$ cat config.mk
export PLATFORM = ihp-sg13g2
export DESIGN_NAME = uart_tx_feeder
export DESIGN_NICKNAME = d
export VERILOG_FILES = /design/src/rtl/uart_tx_feeder.sv
export SDC_FILE = /design/constraint.sdc
export NUM_CORES = 1
export LEC_CHECK = 0
export BUFFER_PORTS_ARGS = -buffer_cell sg13g2_buf_1
export CAP_MARGIN = 20
export CORE_MARGIN = 20
export CORE_UTILIZATION = 45
export CTS_BUF_LIST = sg13g2_buf_4
export DETAILED_ROUTE_END_ITERATION = 12
export PLACE_DENSITY = 0.68
export SYNTH_ARGS = -nofsm -noshare
export SYNTH_HDL_FRONTEND = slang
export SYNTH_SLANG_ARGS = --single-unit
$ cat constraint.sdc
create_clock -name clk -period 1.25 [get_ports clk]
set_input_delay 0.125 -clock clk [delete_from_list [all_inputs] [get_ports clk]]
set_output_delay 0.125 -clock clk [all_outputs]
set_load 0.05 [all_outputs]
$ cat src/rtl/uart_tx_feeder.sv
// Byte FIFO feeding a UART transmitter: each queued byte is started with a
// one-cycle data-valid pulse, and the next pulse waits for one full Busy frame.
module uart_tx_feeder #(
  parameter int DATA_WIDTH = 8,
  parameter int FIFO_DEPTH = 8,
  parameter int ADDR_WIDTH = 3
) (
  input  logic                  clk,
  input  logic                  rst_n,
  input  logic [DATA_WIDTH-1:0] wr_data,
  input  logic                  wr_en,
  output logic                  full,
  output logic                  empty,
  output logic                  overflow,
  output logic [DATA_WIDTH-1:0] tx_p_data,
  output logic                  tx_data_valid,
  input  logic                  tx_busy
);

  localparam logic [1:0] IDLE       = 2'd0;
  localparam logic [1:0] SEND       = 2'd1;
  localparam logic [1:0] WAIT_START = 2'd2;
  localparam logic [1:0] WAIT_DONE  = 2'd3;

  localparam logic [ADDR_WIDTH:0] DEPTH_CNT = (ADDR_WIDTH + 1)'(FIFO_DEPTH);

  logic [DATA_WIDTH-1:0] mem [FIFO_DEPTH];
  logic [ADDR_WIDTH-1:0] wr_ptr;
  logic [ADDR_WIDTH-1:0] rd_ptr;
  logic [ADDR_WIDTH:0]   count;
  logic [1:0]            state;
  logic [1:0]            state_nxt;
  logic                  wr_accept;
  logic                  pop;

  assign full          = (count == DEPTH_CNT);
  assign empty         = (count == '0);
  assign tx_data_valid = (state == SEND);

  // The full decision uses the current count, so a pop in the same cycle
  // does not rescue a write issued against a full FIFO.
  assign wr_accept = wr_en && !full;
  assign pop       = (state == IDLE) && !empty && !tx_busy;

  // NOTE: every variable assigned in always_comb gets a default first, so no
  // path leaves it unassigned and no latch is inferred.
  always_comb begin
    state_nxt = state;
    case (state)
      IDLE:       if (!empty && !tx_busy) state_nxt = SEND;
      SEND:       state_nxt = WAIT_START;
      WAIT_START: if (tx_busy) state_nxt = WAIT_DONE;
      WAIT_DONE:  if (!tx_busy) state_nxt = IDLE;
      default:    state_nxt = IDLE;
    endcase
  end

  // NOTE: storage array has no reset; its contents are don't-care until
  // written, which lets it map onto plain RAM/register cells without reset.
  always_ff @(posedge clk) begin
    if (wr_accept) mem[wr_ptr] <= wr_data;
  end

  // NOTE: sequential state is assigned with non-blocking <= so every
  // register samples pre-edge values regardless of statement order.
  always_ff @(posedge clk or negedge rst_n) begin
    if (!rst_n) begin
      wr_ptr    <= '0;
      rd_ptr    <= '0;
      count     <= '0;
      state     <= IDLE;
      tx_p_data <= '0;
      overflow  <= 1'b0;
    end else begin
      state    <= state_nxt;
      overflow <= wr_en && full;
      if (wr_accept) wr_ptr <= wr_ptr + 1'b1;
      if (pop) begin
        rd_ptr    <= rd_ptr + 1'b1;
        tx_p_data <= mem[rd_ptr];
      end
      case ({wr_accept, pop})
        2'b10:   count <= count + 1'b1;
        2'b01:   count <= count - 1'b1;
        default: count <= count;
      endcase
    end
  end

endmodule

==> qor.yml, run 1 <==
startpoint_type: "register"
max_freq_mhz: 868
port_buffers: 23
fp.dieArea_um2: 27500
grt_first_pass_wirelength_um: 17100
yosysMostFrequentCell: "dfrbpq_1"
synthXorXnorAreaFrac: 0.0163
globalplace.congestion: 0.498
finalNetCount: 411
rsz0062_at_grt: "false"
grt_usage: 0.0550
synth_top_area_share: 0.584
cts_hold_buf: 0
cts_htree_levels: 4
timing.critical_path.buf_inv: 3
numClockSinks: 85
cp_top_family: "buffers and inverters"
drt_iter0_markers: 67
initial_core_util: 0.471
fp.dieH_um: 166
synth.distinct_cells: 31
netlist_top_cells_count: "dfrbpq_1, mux2_1, a21oi_1, mux4_1, nor2b_1"
dp_cells: 380
final_cells: 408
antenna_found_initial: 0
row_count: 32
postPlaceCellArea_um2: 7820
dr_total_vias: 2339
path_clk_slew_ps: 50
pre_cts_slack_ps: -95.4
coreArea_um2: 15200
drtAntennaViolNets: 0
ir_worst_vdd_uv: 21600
period_needed_ps: 1150
yosysWarnings: 1
end_kind: "register"
route.detailed.drc: 0
synthMuxAreaShare: 0.251
drive_above_1_share: 0.0882
ys_top_cells_by_area: "dfrbpq_1, mux2_1, mux4_1"
via_per_inst: 5.73
hp-class: "primary input to register"
cts_tree: "built"
required_ps: 1410
path_common_cell: "buf_1"
synth_compound_area_frac: 0.0293
final-setup-viol-count: 0
area_delta_synth_final_pct: 14.4
synth_comb_area_leader: "multiplexers"
p_per_area_nw_per_um2: 1250
wl_per_cell_um: 26.1
fin_ws_ps: 97.5
arrival_ps: 1320
drv_fanout: 1
violations: "fanout limit"
fillCellCount: 808
cp_slowest_stage_delay_ps: 220
tightestPinTransition_ps: 249
dpl.hpwl_um: 7970
cts_root_buf: "buf_4"
syn-cell-area_um2: 7130
nWellTaps: 0
synth-seq-cells: 85
maxCapViolCount: 0
power.leakage_nw: 484
synth.avg_cell_area_um2: 25.9
critPathSlowestCell: "nor4_2"
grt_max_degree: 17
cts.path.max_buffers: 2
relSlewSlack: 0.901
wl_um: 10600
synth.largest_area_cell: "dfrbpq_1"
skew_ps: 4.85
cp_cell_sequence: "buf_1 > nor4_2 > nor2_2 > buf_1 > buf_1 > nor2_1 > a21oi_1"
critPathMaxFanout: 8
io_pins: 24
drt_first_pass_iters: 4
grt-ovfl-total: 0
power_mw: 10.2
slew_viol_final: 0
grt_pass1_vias: 2578
period_share: 0.922
yosys.area_share.simple: 0.0748
status: "finished, violations left"
final_cell_area_um2: 8160
syn_inst: 275
hold_viol: 0
die_x_um: 166
yosysSeqAreaShare: 0.584
clock_latency_ps: 280
antenna_cells: 0
numCtsBuffers: 17
crit_type: "register to register"
synth_flop_cell: "dfrbpq_1"
==> path summary, 6_finish.rpt <==
| check | start | to | slack, ps | cells past startpoint |
|---|---|---|---|---|
| hold / removal | tx_busy | state[0] | 60 | 2 |
| hold reg to reg | state[0] | state[1] | 300 | 1 |
| setup / recovery | count[1] | tx_p_data[6] | 100 | 7 |
| max in group asynchronous | rst_n | wr_ptr[0] | 830 | 2 |
| setup reg to reg | count[1] | tx_p_data[6] | 100 | 7 |
| min in group asynchronous | rst_n | overflow | 130 | 1 |
==> per-stage QoR <==
stage                     hold WS [ps]  TNS, ps  utilization
after floorplan                    212        0            -
after global placement             281     -482        0.516
after detailed placement           291     -722        0.516
after CTS                         37.2        0        0.537
after global routing              25.9        0        0.538
final                             57.8        0        0.538
==> final cells by class <==
type	count	area, um^2	share of cell area
clock inverter	11	59.9	0.00734
clock buffer	17	247	0.0303
timing repair buffer	62	544	0.0667
sequential	85	4160	0.511
tie	64	464	0.0570
inverter	5	29.0	0.00356
multi-input combinational	164	2650	0.325
==> cells in the final DEF, fill, tap and decap left out, drive strengths merged <==
master,synthesis,routed
a21o,1,1
a21oi,19,19
and2,4,4
and3,1,1
and4,5,5
buf,20,79
dfrbpq,85,85
inv,5,16
mux2,65,65
mux4,16,16
nand2,2,2
nand3,2,2
nand4,5,5
nor2,12,12
nor2b,12,12
nor3,4,4
nor4,4,4
o21ai,2,2
or3,2,2
tiehi,1,64
xnor2,7,7
xor2,1,1
==> logic make-up after synthesis <==
group / Yosys count
compound gates: 22
mux: 81
simple gates: 53
flops: 85
other cells: 1
xor+xnor: 8
buf+inv: 25
==> routing by layer <==
metal   routed length [um]  GRT usage  part of all wire
Metal2                5520      0.132              0.52
Metal3                4940     0.0923              0.46
Metal4                 172          0             0.016
Metal5                   0          0                 0
==> registers in the layout, indices dropped and copies added (netlist names) <==
signal,count
mem,64
tx_p_data,8
count,4
rd_ptr,3
wr_ptr,3
state,2
overflow,1
==> report_power, final <==
group	switching, mW	internal, mW	total (mW)
logic	1.34	1.76	3.10
clock network	0.609	0.523	1.13
registers	0.465	5.50	5.97
total	2.41	7.78	10.2
==> repair_timing <==
item,CTS,global route
setup buffers,1,0
endpoints found under the setup margin,8,22
gates resized for setup,0,4
pin swaps,1,0
Note: power is estimated with default switching activity, not from simulation.
==> run 2: changes to the inputs <==
CELL_PAD_IN_SITES_DETAIL_PLACEMENT = 1   (was default)
CELL_PAD_IN_SITES_GLOBAL_PLACEMENT = 1   (was default)
PLACE_DENSITY = 0.76   (was 0.68)
==> qor.yml, run 2 (same netlist as run 1, synthesis figures left out) <==
power.leakage_nw: 453
wl_um: 11800
die_x_um: 166
status: "finished, violations left"
postCtsSetupBuffers: 0
rsz0062_at_grt: "false"
violations: "fanout limit"
antenna_found_initial: 0
max_freq_mhz: 844
drive_above_1_share: 0.0911
startpoint_type: "register"
grt_max_degree: 17
largest_reg_flops: 64
port_buffers: 23
grt_first_pass_wirelength_um: 18600
ff2ff_path_depth: 6
via_per_inst: 5.85
cp.depth: 6
drt_iter0_markers: 127
hp-class: "primary input to register"
ctsResizeCount: 0
cp_slowest_stage_delay_ps: 200
regMostFlops: "mem"
drt_first_pass_iters: 4
numClockSinks: 85
finalSetupTns_ps: 0
hold_viol: 0
ir_worst_vdd_uv: 20400
wl_metal4_um: 46
antenna_cells: 0
top_regs: "mem: 64 flops, tx_p_data: 8 flops, count: 4 flops"
drv_fanout: 1
critPathMaxFanout: 5
cp_cell_sequence: "nor3_2 > a21oi_2 > buf_1 > and4_1 > buf_1 > mux2_1"
cp_top_family: "buffers and inverters"
area_delta_synth_final_pct: 14.2
end_kind: "register"
cts_root_buf: "buf_4"
coreArea_um2: 15200
required_ps: 1430
p_per_area_nw_per_um2: 1260
worstHoldPathCells: 2
tightestPinTransition_ps: 262
skew_ps: 7.08
io_pins: 24
cts.path.max_buffers: 2
grt_pass1_vias: 2668
path_common_cell: "buf_1"
nWellTaps: 0
clock_latency_ps: 300
drtAntennaViolNets: 0
wl_per_cell_um: 29.0
period_needed_ps: 1180
mostFrequentLayoutCells: "dfrbpq_1, mux2_1, tiehi"
fp.dieH_um: 166
cts_htree_levels: 4
route.detailed.drc: 0
arrival_ps: 1360
grt-ovfl-total: 0
numCtsBuffers: 17
final-setup-viol-count: 0
grt_usage: 0.0606
cts_hold_buf: 0
relSlewSlack: 0.896
maxCapViolCount: 0
dpl.hpwl_um: 8700
row_count: 32
crit_type: "register to register"
critPathSlowestCell: "and4_1"
slew_viol_final: 0
fp.dieArea_um2: 27500
globalplace.congestion: 0.485
finalNetCount: 409
worst_hold_slack_ps: 47.9
timing.critical_path.buf_inv: 2
path_clk_slew_ps: 50
dr_total_vias: 2375
route.metal3.wl_um: 4880
metal2Wirelength_um: 6870
initial_core_util: 0.471
layout_commonest_cell: "dfrbpq_1"
cts_tree: "built"
period_share: 0.947
-- run 2: changes by cell type in the layout (fill, tap and decap cells not counted), sizes merged --
cell | before | now
buf | 79 | 77
-- run 2: final timing paths --
check,end,slack (ps),from
hold reg to reg,tx_p_data[7],310,tx_p_data[7]
max in group asynchronous,count[2],840,rst_n
min in group asynchronous,tx_p_data[4],100,rst_n
hold / removal,state[0],50,tx_busy
setup reg to reg,mem[3][2],70,count[0]
setup / recovery,mem[3][2],70,count[0]
-- run 2: layout make-up --
class,instances,area (um^2)
inverters,5,29.0
tie cells,64,464
multi-input cells,164,2650
fillers,911,7010
repair buffers,60,533
clock inverters,11,59.9
flip-flops and latches,85,4160
clock buffers,17,247
-- run 2: metrics by stage --
stage | instance area [um^2] | cells | util | power (mW) | setup WS [ps]
after CTS | 8140 | 406 | 0.537 | 10.3 | 30.4
final | 8140 | 406 | 0.537 | 10.2 | 65.8
after global placement | 7830 | 378 | 0.517 | 9.06 | 144
after global routing | 8140 | 406 | 0.537 | 10.7 | 6.88
after floorplan | 7590 | 338 | - | 8.42 | 19.3
after detailed placement | 7830 | 378 | 0.517 | 9.16 | 79.4
-- run 2: report_power, final --
part	internal (mW)	switching [mW]
logic	1.77	1.28
registers	5.50	0.536
clock network	0.523	0.633
total	7.79	2.45
-- run 2: per-layer routing --
layer,vias to the layer above,part of all wire,global-route usage
Metal5,-,0,0
Metal4,0,0.0039,0
Metal3,12,0.41,0.0901
Metal2,1089,0.58,0.161
Metal1,1274,-,-
==> run 3: changes to the inputs <==
CTS_BUF_LIST = default   (was sg13g2_buf_4)
==> qor.yml, run 3 (same netlist as run 1, synthesis figures left out) <==
status: "finished, violations left"
violations: "fanout limit"
hp-start: "tx_busy"
grt_first_pass_wirelength_um: 18700
globalplace.congestion: 0.485
cts_tree: "built"
drtAntennaViolNets: 0
metal2Wirelength_um: 6840
antenna_found_initial: 0
required_ps: 1120
regMostFlops: "mem"
io_pins: 24
postPlaceCellArea_um2: 7830
slew_viol_final: 0
initial_core_util: 0.471
dpl.hpwl_um: 8700
fp.dieArea_um2: 27500
finalSetupTns_ps: 0
clkPwrFrac: 0.159
arrival_ps: 1050
combPwrFrac: 0.282
row_count: 32
skew_ps: 5.08
die_x_um: 166
period_needed_ps: 1180
dr_total_vias: 2388
clock_latency_ps: 340
hp-class: "primary input to register"
r2r_start: "count[0]"
cts_root_buf: "buf_4"
wl_metal4_um: 81
port_buffers: 23
cts_hold_buf: 0
top_regs: "mem: 64 flops, tx_p_data: 8 flops, count: 4 flops"
end_kind: "primary output"
area_delta_synth_final_pct: 16.3
drt_first_pass_iters: 4
critPathMaxFanout: 7
startpoint_type: "register"
ir_worst_vdd_uv: 21400
drive_above_1_share: 0.0911
grt_max_degree: 17
grt_pass1_vias: 2660
hold_viol: 0
crit_type: "register to primary output"
p_per_area_nw_per_um2: 1300
finalNetCount: 409
max_freq_mhz: 850
drt_iter0_markers: 111
largest_reg_flops: 64
mostFrequentLayoutCells: "dfrbpq_1, mux2_1, tiehi"
crit_start: "count[2]"
cts_htree_levels: 4
coreArea_um2: 15200
worstSetupEndpoint: "empty"
final_cell_area_um2: 8300
reg2reg_to: "mem[3][2]"
multiInputGateArea_um2: 2650
antenna_cells: 0
seqPwrFrac: 0.559
final-setup-viol-count: 0
ff2ff_path_depth: 6
tightestPinTransition_ps: 272
power.leakage_nw: 450
r2r_slack_ps: 80
period_share: 0.942
route.metal3.wl_um: 4840
p_sw_frac: 0.235
numCtsBuffers: 17
seqCellArea_um2: 4160
maxCapViolCount: 0
fp.dieH_um: 166
path_clk_slew_ps: 40
postCtsSetupBuffers: 0
grt-ovfl-total: 0
nWellTaps: 0
wl_per_cell_um: 29.0
fillCellCount: 895
relSlewSlack: 0.892
wl_um: 11800
grt_usage: 0.0603
switchingPower_mw: 2.54
rsz0062_at_grt: "true"
cts.path.max_buffers: 2
route.detailed.drc: 0
via_per_inst: 5.88
drv_fanout: 1
p_int_mw: 8.27
power_mw: 10.8
worst_hold_slack_ps: 12.5
layout_commonest_cell: "dfrbpq_1"
numClockSinks: 85
run 3: cell count changes in the layout (fill, tap and decap cells not counted):
cell / before / now
buf_2: 9 / 8
buf_4: 17 / 2
buf_8: 5 / 21
run 3: repair_timing:
item                                    4_1_cts  5_1_grt
pin swaps                                     0        1
gates resized for setup                       1        2
endpoints found under the setup margin        1        2
run 3: cell type report:
type,instances,share of cell area
Multi-Input combinational cell,164,0.319
Sequential cell,85,0.502
Timing Repair Buffer,60,0.0650
Clock inverter,11,0.00722
Inverter,5,0.00350
Clock buffer,17,0.0472
Tie cell,64,0.0560
run 3: power by group through the flow:
stage	clock network [mW]	registers, mW	logic, mW
after floorplan	0	6.09	2.33
after global placement	0	6.06	2.99
after detailed placement	0	6.10	3.06
after CTS	1.75	6.07	3.09
after global routing	1.84	6.17	3.30
final	1.71	6.05	3.05
run 3: worst max-delay path, stage by stage (launching register included):
cell and delay, ps:
dfrbpq_1 180, buf_1 140, nor4_2 210, buf_4 190
run 3: per-layer routing:
metal / track usage / up-vias / part of all wire
Metal2: 0.159 / 1098 / 0.58
Metal4: 0 / 0 / 0.0069
Metal1: - / 1278 / -
Metal5: 0 / - / 0
Metal3: 0.0902 / 12 / 0.41
run 3: metrics by stage:
step	setup WS (ps)	util	std cells
final	72.9	0.547	406
after global routing	-13.8	0.547	406
after CTS	43.4	0.547	406
after detailed placement	79.4	0.517	378
after global placement	144	0.517	378
after floorplan	19.3	-	338
run 3: worst min-delay path by stage:
stage                         to  slack [ps]  depth (start not counted)
floorplan               overflow         210                          1
global placement        state[1]         290                          1
detailed placement  tx_p_data[7]         290                          2
CTS                     state[0]           2                          2
global route            state[0]         0.3                          2
finish                  state[0]          10                          2
